Note: the PDK is modified. The flow below ran on ASAP7 with modified .lib files, in which the cells' delays, pin capacitances and power were randomly rescaled. The results are therefore not those of the original ASAP7. The other PDK files (.lef, .gds, wire RC) are unchanged.

File: src/rtl/mul_unit_pkg.sv
`default_nettype none
// ============================================================================
// Module   : mul_unit_pkg
// Brief    : Op codes shared with decode, and state encoding for the multiplier.
// Revision : 1.0 - initial release
// ============================================================================
package mul_unit_pkg;

    localparam logic [2:0] c_MUL_OP   = 3'b100;
    localparam logic [2:0] c_UMULL_OP = 3'b101;
    localparam logic [2:0] c_SMULL_OP = 3'b110;

    localparam int         c_STATE_W  = 2;
    localparam logic [c_STATE_W-1:0] c_ST_IDLE = 2'd0;
    localparam logic [c_STATE_W-1:0] c_ST_RUN  = 2'd1;
    localparam logic [c_STATE_W-1:0] c_ST_FIX  = 2'd2;
    localparam logic [c_STATE_W-1:0] c_ST_DONE = 2'd3;

    function automatic logic op_valid(input logic [2:0] op);
        return (op == c_MUL_OP) || (op == c_UMULL_OP) || (op == c_SMULL_OP);
    endfunction

endpackage
`default_nettype wire

File: src/rtl/mul_unit_negate64.sv
`default_nettype none
// ============================================================================
// Module   : mul_unit_negate64
// Brief    : Combinational two's-complement negate, N bits wide.
// Revision : 1.0 - initial release
// ============================================================================
module mul_unit_negate64 #(
    parameter int N = 64
) (
    input  logic [N-1:0] i_a,
    output logic [N-1:0] o_y
);

    assign o_y = ~i_a + {{(N-1){1'b0}}, 1'b1};

endmodule
`default_nettype wire

File: src/rtl/mul_unit.sv
`default_nettype none
// ============================================================================
// Module   : mul_unit
// Brief    : Iterative shift-add multiplier for MUL / UMULL / SMULL.
// Revision : 1.0 - initial release
// ============================================================================
module mul_unit
    import mul_unit_pkg::*;
#(
    parameter int WIDTH = 32
) (
    input  logic             clk,
    input  logic             reset,
    input  logic             start,
    input  logic [2:0]       op,
    input  logic [WIDTH-1:0] a,
    input  logic [WIDTH-1:0] b,
    output logic             busy,
    output logic             done,
    output logic [WIDTH-1:0] result_lo,
    output logic [WIDTH-1:0] result_hi,
    output logic             flag_n,
    output logic             flag_z
);

    localparam int                c_CNT_W    = $clog2(WIDTH);
    localparam logic [c_CNT_W-1:0] c_CNT_LAST = c_CNT_W'(WIDTH - 1);

    logic [c_STATE_W-1:0] r_state;
    logic [c_CNT_W-1:0]   r_count;
    logic [2*WIDTH-1:0]   r_acc;
    logic [WIDTH-1:0]     r_mcand;
    logic [WIDTH-1:0]     r_mplier;
    logic                 r_neg;
    logic [2:0]           r_op;
    logic [WIDTH-1:0]     r_lo;
    logic [WIDTH-1:0]     r_hi;
    logic                 r_n;
    logic                 r_z;
    logic                 r_done;

    logic [WIDTH-1:0]     w_a_neg;
    logic [WIDTH-1:0]     w_b_neg;
    logic [WIDTH-1:0]     w_a_mag;
    logic [WIDTH-1:0]     w_b_mag;
    logic                 w_signed;
    logic                 w_accept;
    logic [WIDTH:0]       w_sum;
    logic [2*WIDTH-1:0]   w_acc_next;
    logic [2*WIDTH-1:0]   w_acc_neg;
    logic [2*WIDTH-1:0]   w_prod;

    mul_unit_negate64 #(.N(WIDTH)) u_neg_a (
        .i_a (a),
        .o_y (w_a_neg)
    );

    mul_unit_negate64 #(.N(WIDTH)) u_neg_b (
        .i_a (b),
        .o_y (w_b_neg)
    );

    mul_unit_negate64 #(.N(2*WIDTH)) u_neg_acc (
        .i_a (r_acc),
        .o_y (w_acc_neg)
    );

    assign w_signed = (op == c_SMULL_OP);
    assign w_a_mag  = (w_signed && a[WIDTH-1]) ? w_a_neg : a;
    assign w_b_mag  = (w_signed && b[WIDTH-1]) ? w_b_neg : b;
    assign w_accept = start && op_valid(op) &&
                      ((r_state == c_ST_IDLE) || (r_state == c_ST_DONE));

    // Add into the upper half, then shift the whole {carry, acc} right by one.
    assign w_sum      = {1'b0, r_acc[2*WIDTH-1:WIDTH]} +
                        {1'b0, (r_mplier[0] ? r_mcand : {WIDTH{1'b0}})};
    assign w_acc_next = {w_sum, r_acc[WIDTH-1:1]};
    assign w_prod     = r_neg ? w_acc_neg : r_acc;

    always_ff @(posedge clk) begin
        if (reset) begin
            r_state  <= c_ST_IDLE;
            r_count  <= '0;
            r_acc    <= '0;
            r_mcand  <= '0;
            r_mplier <= '0;
            r_neg    <= 1'b0;
            r_op     <= 3'b000;
            r_lo     <= '0;
            r_hi     <= '0;
            r_n      <= 1'b0;
            r_z      <= 1'b0;
            r_done   <= 1'b0;
        end else begin
            r_done <= 1'b0;
            case (r_state)
                c_ST_IDLE, c_ST_DONE: begin
                    if (w_accept) begin
                        r_state  <= c_ST_RUN;
                        r_op     <= op;
                        r_neg    <= w_signed && (a[WIDTH-1] ^ b[WIDTH-1]);
                        r_mcand  <= w_a_mag;
                        r_mplier <= w_b_mag;
                        r_count  <= c_CNT_LAST;
                        r_acc    <= '0;
                    end else begin
                        r_state  <= c_ST_IDLE;
                    end
                end
                c_ST_RUN: begin
                    r_acc    <= w_acc_next;
                    r_mplier <= r_mplier >> 1;
                    if (r_count == '0) begin
                        r_state <= c_ST_FIX;
                    end else begin
                        r_count <= r_count - 1'b1;
                    end
                end
                c_ST_FIX: begin
                    r_state <= c_ST_DONE;
                    r_done  <= 1'b1;
                    r_lo    <= w_prod[WIDTH-1:0];
                    if (r_op == c_MUL_OP) begin
                        r_hi <= '0;
                        r_n  <= w_prod[WIDTH-1];
                        r_z  <= (w_prod[WIDTH-1:0] == '0);
                    end else begin
                        r_hi <= w_prod[2*WIDTH-1:WIDTH];
                        r_n  <= w_prod[2*WIDTH-1];
                        r_z  <= (w_prod == '0);
                    end
                end
                default: r_state <= c_ST_IDLE;
            endcase
        end
    end

    assign busy      = (r_state == c_ST_RUN) || (r_state == c_ST_FIX);
    assign done      = r_done;
    assign result_lo = r_lo;
    assign result_hi = r_hi;
    assign flag_n    = r_n;
    assign flag_z    = r_z;

endmodule
`default_nettype wire
File: config.mk
export PLATFORM = asap7
export DESIGN_NAME = mul_unit
export DESIGN_NICKNAME = d
export VERILOG_FILES = /design/src/rtl/mul_unit_pkg.sv /design/src/rtl/mul_unit_negate64.sv /design/src/rtl/mul_unit.sv
export SDC_FILE = /design/constraint.sdc
export NUM_CORES = 1
export LEC_CHECK = 0
export ABC_AREA = 1
export BC_NLDM_LIB_FILES = /design/modified/asap7sc7p5t_AO_RVT_FF_nldm_211120.lib /design/modified/asap7sc7p5t_INVBUF_RVT_FF_nldm_220122.lib /design/modified/asap7sc7p5t_OA_RVT_FF_nldm_211120.lib /design/modified/asap7sc7p5t_SIMPLE_RVT_FF_nldm_211120.lib /design/modified/asap7sc7p5t_SEQ_RVT_FF_nldm_220123.lib
export BUFFER_PORTS_ARGS = -buffer_cell BUFx4_ASAP7_75t_R
export CORE_AREA = 1 1 29.1 29.3
export CORNER = BC
export CTS_BUF_LIST = BUFx8_ASAP7_75t_R
export DETAILED_ROUTE_END_ITERATION = 12
export DIE_AREA = 0 0 30.1 30.3
export HOLD_SLACK_MARGIN = 6.0
export MAX_ROUTING_LAYER = M5
export PLACE_DENSITY = 0.51
export RECOVER_POWER = 25
export SYNTH_ARGS = -nofsm -noshare
export SYNTH_HDL_FRONTEND = slang
export SYNTH_SLANG_ARGS = --single-unit
File: constraint.sdc
# times in ps, capacitances in fF
create_clock -name clk -period 310 [get_ports clk]
set_input_delay 62 -clock clk [delete_from_list [all_inputs] [get_ports clk]]
set_output_delay 62 -clock clk [all_outputs]
set_load 2 [all_outputs]
File: asap7_excerpts/config.mk
# Some lines of asap7/config.mk
# A value set with ?= is a default, which the design's own settings replace.
export DONT_USE_CELLS          = *x1p*_ASAP7* *xp*_ASAP7*
export DONT_USE_CELLS          += SDF* ICG*
export IO_PLACER_H             ?= M4
export IO_PLACER_V             ?= M5
export MIN_ROUTING_LAYER       ?= M2
export MIN_CLK_ROUTING_LAYER   ?= M4
export MAX_ROUTING_LAYER       ?= M7
File: asap7_excerpts/tech.lef
# Some lines of asap7/lef/asap7_tech_1x_201209.lef
LAYER M2
  TYPE ROUTING ;
  DIRECTION HORIZONTAL ;
  WIDTH 0.018 ;
  PITCH 0.045 0.036 ;
END M2
LAYER M3
  TYPE ROUTING ;
  DIRECTION VERTICAL ;
  PITCH 0.036 ;
  WIDTH 0.018 ;
END M3
LAYER M4
  TYPE ROUTING ;
  DIRECTION HORIZONTAL ;
  PITCH 0.048 ;
  WIDTH 0.024 ;
END M4
LAYER M5
  TYPE ROUTING ;
  DIRECTION VERTICAL ;
  PITCH 0.048 ;
  WIDTH 0.024 ;
END M5
LAYER M6
  TYPE ROUTING ;
  DIRECTION HORIZONTAL ;
  PITCH 0.064 ;
  WIDTH 0.032 ;
END M6
LAYER M7
  TYPE ROUTING ;
  DIRECTION VERTICAL ;
  PITCH 0.064 ;
  WIDTH 0.032 ;
  TYPE ROUTING ;
  DIRECTION VERTICAL ;
END M7
# Some lines of asap7/lef/asap7sc7p5t_28_R_1x_220121a.lef
SITE asap7sc7p5t
  CLASS CORE ;
  SIZE 0.054 BY 0.270 ;
END asap7sc7p5t
File: asap7_excerpts/setRC.tcl
# Some lines of asap7/setRC.tcl
# Resistance in kohm and capacitance in fF, per um of wire. Final timing uses extracted values instead.
set_layer_rc -layer M2 -resistance 4.62311E-02 -capacitance 1.84542E-01
set_layer_rc -layer M3 -resistance 3.63251E-02 -capacitance 1.53955E-01
set_layer_rc -layer M4 -resistance 2.03083E-02 -capacitance 1.89434E-01
set_layer_rc -layer M5 -resistance 1.93005E-02 -capacitance 1.71593E-01
set_layer_rc -layer M6 -resistance 1.18619E-02 -capacitance 1.76146E-01
set_layer_rc -layer M7 -resistance 1.25311E-02 -capacitance 1.47030E-01
set_wire_rc -signal -resistance 3.23151E-02 -capacitance 1.73323E-01
set_wire_rc -clock -resistance 5.13971E-02 -capacitance 1.44549E-01
File: asap7_excerpts/modified/cells.lib
/* modified .lib: these are not the original PDK's values */
/* An excerpt, not the whole library; the values are the modified ones that the flow read. It holds,
   for a selection of cell families, the type with the most total area after synthesis of the first
   run. It also covers part of the worst setup path after synthesis of the first run. Some of that
   path's arcs have their delay table, with only the index points near the path's slews and loads.
   Where several tables fit an arc's edges, the slowest sets its delay; tables that set no delay on
   this path are left out. The other tables are samples, cut to their first index points. Units and
   nominal conditions, the same in each file, are given once. Everything else is left out. */
/* /design/modified/asap7sc7p5t_AO_RVT_FF_nldm_211120.lib (modified) */
library (asap7sc7p5t_AO_RVT_FF_nldm_211120) {
  delay_model : table_lookup;
  capacitive_load_unit (1,ff);
  leakage_power_unit : "1pW";
  time_unit : "1ps";
  voltage_unit : "1V";
  input_threshold_pct_fall : 50;
  input_threshold_pct_rise : 50;
  nom_voltage : 0.77;
  output_threshold_pct_fall : 50;
  output_threshold_pct_rise : 50;
  slew_lower_threshold_pct_fall : 10;
  slew_lower_threshold_pct_rise : 10;
  slew_upper_threshold_pct_fall : 90;
  slew_upper_threshold_pct_rise : 90;
  lu_table_template (delay_template_7x7_x1) {
    variable_1 : input_net_transition;
    variable_2 : total_output_net_capacitance;
  }
  cell (AOI21x1_ASAP7_75t_R) {
    area : 0.11664;
    leakage_power () {
      value : 47.6676;
    }
    pin (Y) {
      direction : output;
      function : "(!A1 * !B) + (!A2 * !B)";
      timing () {
        related_pin : "A1";
        timing_sense : negative_unate;
        timing_type : combinational;
        cell_rise (delay_template_7x7_x1) {
          index_1 ("5, 10, 20");
          index_2 ("0.36, 0.72, 1.44");
          values ( \
            "8.53444, 10.0162, 12.8396", \
            "9.87894, 11.5263, 14.3985", \
            "11.7184, 13.6152, 17.0017" \
          );
        }
      }
    }
    pin (A1) {
      direction : input;
      capacitance : 0.967036;
    }
    pin (A2) {
      direction : input;
      capacitance : 0.850021;
    }
    pin (B) {
      direction : input;
      capacitance : 0.968464;
    }
  }
}
/* /design/modified/asap7sc7p5t_INVBUF_RVT_FF_nldm_220122.lib (modified) */
library (asap7sc7p5t_INVBUF_RVT_FF_nldm_211120) {
  lu_table_template (delay_template_7x7_x1) {
    variable_1 : input_net_transition;
    variable_2 : total_output_net_capacitance;
  }
  cell (BUFx2_ASAP7_75t_R) {
    area : 0.0729;
    leakage_power () {
      value : 96.5462;
    }
    pin (Y) {
      direction : output;
      function : "A";
    }
    pin (A) {
      direction : input;
      capacitance : 0.565501;
    }
  }
  cell (BUFx6f_ASAP7_75t_R) {
    area : 0.1458;
    pin (Y) {
      direction : output;
      function : "A";
      timing () {
        related_pin : "A";
        timing_sense : positive_unate;
        timing_type : combinational;
        cell_fall (delay_template_7x7_x1) {
          index_1 ("10, 20, 40");
          index_2 ("5.76, 11.52, 23.04");
          values ( \
            "26.8215, 31.7636, 40.4488", \
            "32.3716, 37.2231, 45.9035", \
            "40.4361, 45.5125, 54.3802" \
          );
        }
      }
    }
    pin (A) {
      direction : input;
      capacitance : 1.3065;
    }
  }
  cell (INVx1_ASAP7_75t_R) {
    area : 0.04374;
    leakage_power () {
      value : 21.8529;
    }
    pin (Y) {
      direction : output;
      function : "!A";
      timing () {
        related_pin : "A";
        timing_sense : negative_unate;
        timing_type : combinational;
        cell_rise (delay_template_7x7_x1) {
          index_1 ("10, 20, 40");
          index_2 ("0.72, 1.44");
          values ( \
            "8.46473, 11.2287", \
            "11.1185, 14.7899", \
            "14.8257, 19.6943" \
          );
        }
      }
    }
    pin (A) {
      direction : input;
      capacitance : 0.567484;
    }
  }
}
/* /design/modified/asap7sc7p5t_OA_RVT_FF_nldm_211120.lib (modified) */
library (asap7sc7p5t_OA_RVT_FF_nldm_211120) {
  lu_table_template (delay_template_7x7_x1) {
    variable_1 : input_net_transition;
    variable_2 : total_output_net_capacitance;
  }
  cell (OA21x2_ASAP7_75t_R) {
    area : 0.10206;
    leakage_power () {
      value : 74.5876;
    }
    pin (Y) {
      direction : output;
      function : "(A1 * B) + (A2 * B)";
      timing () {
        related_pin : "A1";
        timing_sense : positive_unate;
        timing_type : combinational;
        cell_rise (delay_template_7x7_x1) {
          index_1 ("10, 20");
          index_2 ("1.44, 2.88");
          values ( \
            "18.9801, 21.7892", \
            "22.0898, 24.87" \
          );
        }
      }
    }
    pin (A1) {
      direction : input;
      capacitance : 0.550338;
    }
    pin (A2) {
      direction : input;
      capacitance : 0.577156;
    }
    pin (B) {
      direction : input;
      capacitance : 0.566326;
    }
  }
}
/* /design/modified/asap7sc7p5t_SIMPLE_RVT_FF_nldm_211120.lib (modified) */
library (asap7sc7p5t_SIMPLE_RVT_FF_nldm_250407) {
  lu_table_template (delay_template_7x7) {
    variable_1 : input_net_transition;
    variable_2 : total_output_net_capacitance;
  }
  power_lut_template (power_template_7x7) {
    variable_1 : input_transition_time;
    variable_2 : total_output_net_capacitance;
  }
  cell (AND2x2_ASAP7_75t_R) {
    area : 0.08748;
    cell_leakage_power : 97.7868;
    leakage_power () {
      value : 97.7868;
    }
    pin (Y) {
      direction : output;
      function : "(A * B)";
    }
    pin (A) {
      direction : input;
      capacitance : 0.463732;
    }
    pin (B) {
      direction : input;
      capacitance : 0.473149;
    }
  }
  cell (AND3x1_ASAP7_75t_R) {
    area : 0.08748;
    pin (Y) {
      direction : output;
      function : "(A * B * C)";
      timing () {
        related_pin : "C";
        timing_sense : positive_unate;
        timing_type : combinational;
        cell_rise (delay_template_7x7) {
          index_1 ("10, 20, 40");
          index_2 ("0.72, 1.44, 2.88");
          values ( \
            "19.9405, 22.8528, 27.842", \
            "21.2829, 24.205, 29.2076", \
            "23.2173, 26.221, 31.3086" \
          );
        }
      }
    }
    pin (A) {
      direction : input;
      capacitance : 0.535724;
    }
    pin (B) {
      direction : input;
      capacitance : 0.502207;
    }
    pin (C) {
      direction : input;
      capacitance : 0.529242;
    }
  }
  cell (FAx1_ASAP7_75t_R) {
    area : 0.20412;
    cell_leakage_power : 175.97;
    leakage_power () {
      value : 175.97;
    }
    pin (CON) {
      direction : output;
      function : "(!A * !B) + (!A * !CI) + (!B * !CI)";
      timing () {
        related_pin : "B";
        timing_sense : negative_unate;
        timing_type : combinational;
        when : "(A * !CI)";
        cell_fall (delay_template_7x7) {
          index_1 ("5, 10, 20");
          index_2 ("1.44, 2.88");
          values ( \
            "19.9216, 27.6265", \
            "21.7806, 29.5282", \
            "25.6098, 33.4267" \
          );
        }
      }
    }
    pin (SN) {
      direction : output;
      function : "(A * B * !CI) + (A * !B * CI) + (!A * B * CI) + (!A * !B * !CI)";
    }
    pin (A) {
      direction : input;
      capacitance : 1.47116;
    }
    pin (B) {
      direction : input;
      capacitance : 1.61423;
    }
    pin (CI) {
      direction : input;
      capacitance : 1.18893;
    }
  }
  cell (NAND2x1_ASAP7_75t_R) {
    area : 0.08748;
    cell_leakage_power : 81.7855;
    leakage_power () {
      value : 81.7855;
    }
    pin (Y) {
      direction : output;
      function : "(!A) + (!B)";
      timing () {
        related_pin : "B";
        timing_sense : negative_unate;
        timing_type : combinational;
        cell_rise (delay_template_7x7) {
          index_1 ("10, 20");
          index_2 ("0.72, 1.44");
          values ( \
            "12.018, 15.2712", \
            "15.4711, 19.7736" \
          );
        }
      }
      internal_power () {
        related_pin : "B";
        rise_power (power_template_7x7) {
          index_1 ("5, 10, 20");
          index_2 ("0.72, 1.44, 2.88");
          values ( \
            "0.393668, 0.430406, 0.464021", \
            "0.359048, 0.390923, 0.427997", \
            "0.346809, 0.365878, 0.391459" \
          );
        }
      }
    }
    pin (A) {
      direction : input;
      capacitance : 0.798445;
    }
    pin (B) {
      direction : input;
      capacitance : 0.799607;
    }
  }
  cell (NOR2x1_ASAP7_75t_R) {
    area : 0.08748;
    cell_leakage_power : 52.2951;
    leakage_power () {
      value : 52.2951;
    }
    pin (Y) {
      direction : output;
      function : "(!A * !B)";
      timing () {
        related_pin : "A";
        timing_sense : negative_unate;
        timing_type : combinational;
        cell_rise (delay_template_7x7) {
          index_1 ("5, 10, 20");
          index_2 ("0.72, 1.44, 2.88");
          values ( \
            "7.2763, 9.30214, 13.2644", \
            "8.58328, 10.6738, 14.6559", \
            "10.2671, 12.7595, 17.1843" \
          );
        }
      }
      internal_power () {
        related_pin : "B";
        rise_power (power_template_7x7) {
          index_1 ("5, 10");
          index_2 ("0.72, 1.44, 2.88");
          values ( \
            "0.658538, 0.673757, 0.685997", \
            "0.641617, 0.654238, 0.670871" \
          );
        }
      }
    }
    pin (A) {
      direction : input;
      capacitance : 0.740819;
    }
    pin (B) {
      direction : input;
      capacitance : 0.750849;
    }
  }
  cell (OR4x1_ASAP7_75t_R) {
    area : 0.10206;
    cell_leakage_power : 68.973;
    leakage_power () {
      value : 68.973;
    }
    pin (Y) {
      direction : output;
      function : "(A) + (B) + (C) + (D)";
      timing () {
        related_pin : "A";
        timing_sense : positive_unate;
        timing_type : combinational;
        cell_rise (delay_template_7x7) {
          index_1 ("5, 10");
          index_2 ("0.72, 1.44, 2.88");
          values ( \
            "12.5864, 15.1851, 20.0589", \
            "14.3848, 16.9866, 21.8746" \
          );
        }
      }
    }
    pin (A) {
      direction : input;
      capacitance : 0.446712;
    }
    pin (B) {
      direction : input;
      capacitance : 0.417279;
    }
    pin (C) {
      direction : input;
      capacitance : 0.416387;
    }
    pin (D) {
      direction : input;
      capacitance : 0.428701;
    }
  }
  cell (XOR2x2_ASAP7_75t_R) {
    area : 0.16038;
    cell_leakage_power : 94.632;
    leakage_power () {
      value : 94.632;
    }
    pin (Y) {
      direction : output;
      function : "(A * !B) + (!A * B)";
      timing () {
        related_pin : "A";
        timing_sense : non_unate;
        timing_type : combinational;
        cell_rise (delay_template_7x7) {
          index_1 ("5, 10");
          index_2 ("1.44, 2.88");
          values ( \
            "28.6345, 31.8392", \
            "30.4534, 33.6632" \
          );
        }
      }
    }
    pin (A) {
      direction : input;
      capacitance : 0.946035;
    }
    pin (B) {
      direction : input;
      capacitance : 1.02765;
    }
  }
}
/* /design/modified/asap7sc7p5t_SEQ_RVT_FF_nldm_220123.lib (modified) */
library (asap7sc7p5t_SEQ_RVT_FF_nldm_220123) {
  lu_table_template (delay_template_7x7) {
    variable_1 : input_net_transition;
    variable_2 : total_output_net_capacitance;
  }
  power_lut_template (passive_power_template_7x1) {
    variable_1 : input_transition_time;
  }
  cell (DFFHQNx1_ASAP7_75t_R) {
    area : 0.2916;
    leakage_power () {
      value : 90.4188;
    }
    pin (QN) {
      direction : output;
      function : "IQN";
      timing () {
        related_pin : "CLK";
        timing_sense : non_unate;
        timing_type : rising_edge;
        cell_fall (delay_template_7x7) {
          index_1 ("5, 10");
          index_2 ("0.72, 1.44");
          values ( \
            "51.2314, 56.9045", \
            "53.6561, 59.3342" \
          );
        }
      }
    }
    pin (CLK) {
      direction : input;
      capacitance : 0.360187;
      internal_power () {
        when : "(!D * !QN)";
        fall_power (passive_power_template_7x1) {
          index_1 ("5, 10");
          values ( \
            "0.978117, 0.970222" \
          );
        }
      }
    }
    pin (D) {
      direction : input;
      capacitance : 0.428731;
    }
    ff (IQN,IQNN) {
      clocked_on : "CLK";
      next_state : "!D";
    }
  }
}
The following results are with the modified .lib, not the original.
== Word level (Yosys, flattened, before mapping) ==
Index checks and enable logic that the tools add are counted.

* Register bits: 206
* Input bits: 70
* Output and inout bits: 68
* Logic and storage cells: 67

* Add/sub/neg operators: 5
* Equal/unequal tests: 10
* Muxes and demuxes: 18
* Bitwise gates (word level): 4
* Reductions and logical operators: 18

{| class="wikitable"
|+ Operators by type and width
! cell !! number
|-
| 32-bit two-way mux || 5
|-
| 64-bit two-way mux || 2
|-
| 64-bit one-hot mux with 2 select lines || 1
|-
| 32-bit by 1-bit adder with 32-bit output, second input constant || 2
|-
| 64-bit by 1-bit adder with 64-bit output, second input constant || 1
|-
| 64-bit zero test || 1
|-
| 32-bit inverter || 2
|-
| 64-bit inverter || 1
|-
| 32-bit one-hot mux with 2 select lines || 1
|-
| 32-bit by 32-bit adder with 33-bit output || 1
|-
| 32-bit zero test || 1
|-
| 3-bit equality test, second input constant || 4
|-
| 5-bit two-way mux || 2
|-
| 5-bit one-hot mux with 2 select lines || 1
|-
| 2-bit != test, second input constant || 3
|-
| 2-bit one-hot mux with 3 select lines || 1
|-
| 1-bit logical AND || 5
|-
| 5-bit zero test || 1
|-
| 5-bit by 1-bit subtractor with 5-bit output, second input constant || 1
|-
| 2-bit equality test, second input constant || 2
|-
| 1-bit logical OR || 4
|-
| 1-bit two-way mux || 4
|-
| 2-bit AND reduction || 2
|-
| 3-bit AND reduction || 1
|-
| other kinds (6) || 6
|}

== Longest topological paths before layout ==
Gate-level depths: netlist of the first run.

* Depth in word-level cells: 7
* Depth in mapped cells: 19
* Depth with buffers taken out: 17

== Hierarchy ==
From an unflattened synthesis of the first run, not the netlist that was laid out.

* Cell total of the unflattened synthesis: 2,549
* Area total of the unflattened synthesis: 279.936 um^2

{| class="wikitable"
|+ Modules (own cells, without submodules)
! module !! times used !! cells an instance !! area each (um^2) !! sequential area each (um^2)
|-
| mul_unit || 1 || 1,770 || 205.884 || 60.070
|-
| mul_unit_negate64 at u_neg_acc || 1 || 421 || 40.168 || 0.000
|-
| mul_unit_negate64 at u_neg_a ... || 2 || 179 || 16.942 || 0.000
|}

== Worst setup path after synthesis of the first run ==
OpenSTA, ideal clock, no wires.

* Path kind: register to register
* Start: register r_mplier[0]
* End: register r_acc[51]
* Library setup time: 24.0 ps
* Arrival: 330.2 ps
* Data required time: 286.0 ps
* Slack: -44.2 ps
* Stages on the path, launching flop included: 17
* Path buffers: 2
* Clock period less this slack: 354.2 ps
* Cell sequence: DFFHQNx1 > BUFx6f > INVx8 > AND3x1 > BUFx6f > FAx1 > INVx1 > AND3x1 > NOR2x1 > NOR2x1 > NOR2x1 > NOR2x1 > OAI21x1 > NAND2x1 > OAI21x1 > NOR2x1 > OA21x2

* Cells in the longest elaborated chain, start to end: 3

{| class="wikitable"
|+ Ends and longest elaborated chain
! item !! line !! RTL
|-
| start: declaration || mul_unit.sv:33 || <nowiki>logic [WIDTH-1:0] r_mplier;</nowiki>
|-
| start signal: assignment || mul_unit.sv:103 || <nowiki>r_mplier <= w_b_mag;</nowiki>
|-
| start signal: assignment || mul_unit.sv:112 || <nowiki>r_mplier <= r_mplier >> 1;</nowiki>
|-
| 32-bit two-way mux || mul_unit.sv:76 || <nowiki>{1'b0, (r_mplier[0] ? r_mcand : {WIDTH{1'b0}})};</nowiki>
|-
| 32-bit by 32-bit adder with 33-bit output || mul_unit.sv:75 || <nowiki>assign w_sum = {1'b0, r_acc[2*WIDTH-1:WIDTH]} +</nowiki>
|-
| 64-bit one-hot mux with 2 select lines || mul_unit.sv:96 || <nowiki>case (r_state)</nowiki>
|-
| end signal: assignment || mul_unit.sv:111 || <nowiki>r_acc <= w_acc_next;</nowiki>
|-
| end: declaration || mul_unit.sv:31 || <nowiki>logic [2*WIDTH-1:0] r_acc;</nowiki>
|}

Every way passes these cells.
A chain may end at the register's enable or synchronous reset.

== Worst setup path after layout of the first run ==
* Start: register r_mplier[0]
* End: register r_acc[57]

Same word-level chain as after synthesis.

== Cells and area after synthesis of the first run, for the excerpt's cell types ==
{| class="wikitable"
|+ Cells by type
! library cell !! number !! area (um^2)
|-
| DFFHQNx1 || 206 || 60.070
|-
| NOR2x1 || 459 || 40.153
|-
| NAND2x1 || 165 || 14.434
|-
| OA21x2 || 135 || 13.778
|-
| INVx1 || 295 || 12.903
|-
| AOI21x1 || 105 || 12.247
|-
| XOR2x2 || 55 || 8.821
|-
| AND2x2 || 98 || 8.573
|-
| BUFx2 || 90 || 6.561
|-
| AND3x1 || 38 || 3.324
|-
| BUFx6f || 5 || 0.729
|-
| OR4x1 || 7 || 0.714
|-
| FAx1 || 1 || 0.204
|-
| types not in the excerpt (28) || 480 || 59.807
|-
| all cells || 2,139 || 242.320
|}

== Cell delays on the worst setup path before layout of the first run ==
OpenSTA, ideal clock, no wires.

* Path kind: register to register
* Launch clock arrival: 0.0 ps

{| class="wikitable"
|+ Arcs
! library cell !! pins !! edge in and out !! input slew (ps) !! output load (fF) !! arc delay (ps)
|-
| DFFHQNx1 || CLK->QN || rise->fall || 0.0 || 1.30 || 53.4
|-
| BUFx6f || A->Y || fall->fall || 26.2 || 11.16 || 39.5
|-
| INVx8 || A->Y || fall->rise || 24.0 || 7.14 || 12.8
|-
| AND3x1 || B->Y || rise->rise || 15.3 || 1.31 || 23.3
|-
| BUFx6f || A->Y || rise->rise || 14.4 || 3.25 || 25.2
|-
| FAx1 || B->CON || rise->fall || 12.2 || 1.59 || 23.4
|-
| INVx1 || A->Y || fall->rise || 37.4 || 0.53 || 13.1
|-
| AND3x1 || C->Y || rise->rise || 15.5 || 1.82 || 24.9
|-
| NOR2x1 || A->Y || rise->fall || 17.5 || 1.69 || 13.8
|-
| NOR2x1 || A->Y || fall->rise || 15.8 || 0.75 || 9.7
|-
| NOR2x1 || B->Y || rise->fall || 11.3 || 2.45 || 12.6
|-
| NOR2x1 || B->Y || fall->rise || 19.3 || 1.71 || 13.3
|-
| OAI21x1 || A2->Y || rise->fall || 17.3 || 1.89 || 11.8
|-
| NAND2x1 || B->Y || fall->rise || 15.8 || 1.42 || 17.8
|-
| OAI21x1 || A2->Y || rise->fall || 21.6 || 0.75 || 9.4
|-
| NOR2x1 || B->Y || fall->rise || 18.7 || 0.54 || 8.7
|-
| OA21x2 || A1->Y || rise->rise || 11.3 || 0.43 || 17.4
|}

* Arrival: 330.2 ps
* Data required time: 286.0 ps
* Slack: -44.2 ps

The following results are with the modified .lib, not the original.
==> results of run 1 <==
## registers in the layout (all words and copies together) (netlist names), 2 cells and up
signal,count
r_mcand,32
r_mplier,32
r_acc,64
result_hi,32
r_count,5
r_state,2
result_lo,32
r_op,3
## cells by family after synthesis
logic type	share of synthesized area
adders and majority gates	0.000842
buffers and inverters	0.0926
DFF	0.248
xor gates and xnor gates	0.0537
AOI/OAI and AO/OA	0.248
and+or+nand+nor	0.357
## worst paths after layout
path	slack (ps)	to	cells after the start	from
min reg2reg	55	r_op[1]$_SDFFE_PP0P_	1	r_op[1]$_SDFFE_PP0P_
max	-54	r_acc[57]$_SDFFE_PP0P_	16	r_mplier[0]$_SDFFE_PP0P_
min	15	r_mplier[17]$_SDFFE_PP0P_	5	b[17]
max reg2reg	-54	r_acc[57]$_SDFFE_PP0P_	16	r_mplier[0]$_SDFFE_PP0P_
## critical path, cell delays in order (launching register included)
cell	delay, ps
DFFHQNx1	63
BUFx6f	40
BUFx6f	37
NOR2x1	12
XOR2x2	37
NAND2x1	20
NOR2x1	11
INVx1	13
OR2x2	26
OAI21x1	11
NOR2x1	8
INVx1	9
NOR2x1	11
AND2x2	19
NOR2x1	8
NOR2x1	11
NOR2x2	7
## per-stage QoR
step	setup TNS, ps	instances
floorplan	-652	2139
global placement	-2257	2773
detailed placement	-2443	2773
CTS	-1119	2971
global route	-2398	3014
finish	-1389	3014
## routing by layer
metal	vias to the layer above	part of all wire
M1	8070	-
M2	10400	0.46
M3	589	0.47
M4	98	0.057
M5	0	0.019
M6	0	0
M7	-	0
## cell usage after synthesis, drive strengths merged, types with 3 or more instances
cell    count
AND3       55
OR5         3
OAI22      47
OA211       5
AOI22       3
OA21      135
NOR3       47
NAND2     173
AO32       61
BUF       105
AND4        7
NAND3       4
OR4         7
AO22        5
XOR2       56
XNOR2      25
NOR2      490
OAI21      94
DFFHQN    206
AND2      104
OR2         7
AOI21     105
INV       311
AO21       79
## where the power goes
group          internal, mW  switching, mW
Clock                 0.532          0.300
Combinational         0.751          0.572
Sequential             1.58         0.0482
## cell type report
type,count,area (um2)
inverters,311,14.2
clock inverters,17,0.904
fillers,4044,471
clock buffers,23,4.02
multi-input cells,1517,166
well taps,261,7.61
repair buffers,679,63.0
flip-flops and latches,206,60.3
## what timing repair did
item	in CTS	in global routing
cloned	0	4
hold buffers	131	2
setup buffers	28	40
setup endpoints to repair	99	117
resized for setup	61	99
endpoints found under the hold margin	65	2
pin swaps	38	72
==> impl_metrics.toml, run 1 <==
[status]
outcome = "finished, violations left"
violations = "setup timing"

[synthesis]
syn_avg_cell_area_um2 = 0.113
synth_async_sr_flop_share = 0
ys_seq_area_frac = 0.248
syn_nets = 2210
synth_area_um2 = 242
ys.flop_type = "DFFHQNx1"
synth_largest_area_cell = "DFFHQNx1"
synth.ff_latch_count = 206
yosys_warnings = 1
synth.distinct_cells = 41
synth_cells = 2139
netlist.area_leader.share = 0.248
synth_area_leaders = "DFFHQNx1 25%, NOR2x1 17%, NAND2x1 6.0%"

[floorplan]
start_util = 0.308
fp-row-count = 104
die_x_um = 30.1
dieArea_um2 = 912
coreArea_um2 = 787
die-height_um = 30.3
ios = 138

[drt]
drt-initial-drc-count = 215
num_vias = 19100
wl_mm = 6.23
drtAntennaViolNets = 0
first_pass_iters = 4
m2_length_mm = 2.85
drc = 0
detail_route.vias_per_cell = 6.35
dr_wl_m3_mm = 2.91
wl_m4_um = 352
avgRoutedWirePerCell_um = 2.07

[grt]
grt_util_m4 = 0.0128
grt_max_degree = 41
top_usage_layer = "M2"
use_m3 = 0.156
overflow = 0
grt_pass1_vias = 17800
grt_pass1_wl_mm = 9.48
grt_usage = 0.105
use_m2 = 0.211

[timing]
rsz0062_at_grt = "true"
hold_viol = 0
slew-limit-headroom = 0.577
worst_slack_ps = -53.9
min_period_ps = 364
holdWs_ps = 15.1
worstMarginPinSlew_ps = 135
clock.fmax_mhz = 2750
slew_viol_final = 0
skew_ps = 6.85
post-route-period-util = 1.17
setup_viol = 70

[placed_design]
dpl_cell_area_um2 = 288
gp_congestion = 0.653
pre_cts_ws_ps = -58.1
io_buffers = 137
dp_hpwl_mm = 5.13

[pwr]
power_mw = 3.78
p_leak_nw = 221
ir_worst_vdd_mv = 4.12
power_density_nw_per_um2 = 12000

[cells_and_area]
final_cell_mix = "424 x NOR2x1, 351 x BUFx3, 291 x INVx1"
fin_util = 0.401
fin_area_um2 = 316
finalNetCount = 2809
drive_above_1_share = 0.446
final_common_cell = "NOR2x1"
synthToLayoutAreaGrowth_pct = 30.2
antenna_cells = 0

[setup_path]
worst_setup_path_start_kind = "flip-flop"
crit_path_max_fanout = 10
endpoint_kind = "flip-flop"
crit_required_ps = 414
criticalPathCategory = "flip-flop to flip-flop"
worst_ep_arrival_time_ps = 468

[clock_network]
cts_num_sinks = 206
clockRootBuffer = "BUFx8"
cts_tree = "built"
cts_max_level = 1
clock_path_buffers = 3
cts_buffers = 23
insertion_delay_ps = 120
clk_pin_slew_ps = 20

[flow_run]
cap_viol_max_count = 0

[hold_path]
hp-class = "primary input to flip-flop"
No activity file was read; power rests on OpenSTA's default activity.
==> run 2: changes to the inputs <==
Settings changed: CELL_PAD_IN_SITES_DETAIL_PLACEMENT from default to 0, CELL_PAD_IN_SITES_GLOBAL_PLACEMENT from default to 1, PLACE_DENSITY 0.51 to 0.61.
The following results are with the modified .lib, not the original.
==> impl_metrics.toml, run 2 (synthesis gave the netlist of run 1 again) <==
[status]
violations = "setup timing"
outcome = "finished, violations left"

[placed_design]
gp_congestion = 0.662
place_inst = 2788
dp_hpwl_mm = 5.17
io_buffers = 137

[pwr]
p_leak_nw = 224
p_switching_mw = 0.953
power_mw = 3.89
p_int_mw = 2.94
comb_power_share = 0.349
power.share.clock = 0.232
p_sw_frac = 0.245
pwr-share-seq = 0.418
power_density_nw_per_um2 = 12200
ir_worst_vdd_mv = 5.41

[flow_run]
cap_viol_max_count = 0

[grt]
grt_pass1_vias = 18400
grt_pass1_wl_mm = 9.78
grt_max_degree = 40
overflow = 0
grt_usage = 0.108

[cells_and_area]
final_common_cell = "NOR2x1"
final_cell_mix = "415 x NOR2x1, 366 x BUFx3, 281 x INVx1"
top_register = "r_acc"
fin_util = 0.405
drive_above_1_share = 0.454
finalNetCount = 2830
synthToLayoutAreaGrowth_pct = 31.7
instances_no_fill = 3037
largest_reg_flops = 64
antenna_cells = 0

[clock_network]
cts_max_level = 1
cts_num_sinks = 206
clockRootBuffer = "BUFx8"
insertion_delay_ps = 126
clk_pin_slew_ps = 20
clock_path_buffers = 3
cts_buffers = 25
cts_tree = "built"

[setup_path]
endpoint_kind = "flip-flop"
criticalPathCategory = "flip-flop to flip-flop"
worst_ep_arrival_time_ps = 480
worst_setup_path_start_kind = "flip-flop"
crit_required_ps = 412
crit_path_max_fanout = 7

[drt]
drc = 0
num_vias = 19300
m2_length_mm = 2.86
avgRoutedWirePerCell_um = 2.08
wl_m4_um = 407
first_pass_iters = 4
drtAntennaViolNets = 0
drt-initial-drc-count = 242
detail_route.vias_per_cell = 6.37
dr_wl_m3_mm = 2.94
wl_mm = 6.31

[hold_path]
hp-class = "primary input to flip-flop"

[timing]
skew_ps = 11.2
worstMarginPinSlew_ps = 148
hold_viol = 0
clock.fmax_mhz = 2650
slew_viol_final = 0
rsz0062_at_grt = "true"
worst_slack_ps = -67.5
setup_viol = 85
post-route-period-util = 1.22
min_period_ps = 377
slew-limit-headroom = 0.537

[floorplan]
ios = 138
dieArea_um2 = 912
fp-row-count = 104
die-height_um = 30.3
die_x_um = 30.1
coreArea_um2 = 787
start_util = 0.308
run 2: worst paths after layout:
path | from | to | slack (ps) | cells after the start
min | a[0] | r_mcand[0]$_SDFFE_PP0P_ | 15 | 4
max | r_mplier[0]$_SDFFE_PP0P_ | r_acc[57]$_SDFFE_PP0P_ | -67 | 16
max reg2reg | r_mplier[0]$_SDFFE_PP0P_ | r_acc[57]$_SDFFE_PP0P_ | -67 | 16
min reg2reg | r_op[0]$_SDFFE_PP0P_ | r_op[0]$_SDFFE_PP0P_ | 55 | 1
run 2: power by group through the flow:
| stage | clock network, mW | logic [mW] | registers, mW |
|---|---|---|---|
| final | 0.904 | 1.36 | 1.63 |
| after global routing | 0.959 | 1.42 | 1.63 |
| after CTS | 0.922 | 1.34 | 1.63 |
| after detailed placement | 0 | 1.23 | 1.68 |
| after global placement | 0 | 1.22 | 1.68 |
| after floorplan | 0 | 0.861 | 1.67 |
run 2: through the flow:
step	instance area (um2)	hold slack, ps	setup slack, ps	setup TNS [ps]
detailed placement	290	52.9	-66.6	-2302
global route	319	7.35	-83.0	-3462
finish	319	15.2	-67.5	-2117
floorplan	244	51.2	-40.9	-652
CTS	313	6.27	-68.1	-1820
global placement	290	53.1	-62.5	-2142
run 2: repair_timing:
| action | in CTS | in global routing |
|---|---|---|
| endpoints found under the hold margin | 72 | 0 |
| pin swaps | 97 | 85 |
| gates resized for setup | 92 | 102 |
| setup buffers | 34 | 35 |
| gates cloned | 4 | 0 |
| hold buffers | 138 | 0 |
| setup endpoints to repair | 88 | 113 |
run 2: critical path, stage by stage (launching register included):
cell	delay (ps)
DFFHQNx1	75
BUFx6f	50
BUFx6f	37
NOR2x2	9
XOR2x2	38
NAND2x2	16
NOR2x1	12
INVx2	10
OR2x2	24
OAI21x1	11
NOR2x1	8
INVx1	8
NOR2x1	11
AND2x2	18
NOR2x1	8
NOR2x1	11
NOR2x2	7
run 2: cell type report:
class,instances,area [um2]
clock buffers,25,4.37
multi-input cells,1517,166
repair buffers,696,64.6
fillers,4146,468
inverters,311,14.4
clock inverters,19,1.30
well taps,261,7.61
flip-flops and latches,206,60.2
repair inverters,2,0.175
run 2: routing by layer:
| layer | vias to the layer above | track usage | share of wire |
|---|---|---|---|
| M7 | - | - | 0 |
| M6 | 0 | - | 0 |
| M5 | 0 | 0.0112 | 0.016 |
| M4 | 88 | 0.0146 | 0.064 |
| M3 | 609 | 0.164 | 0.47 |
| M2 | 10500 | 0.215 | 0.45 |
| M1 | 8114 | - | - |
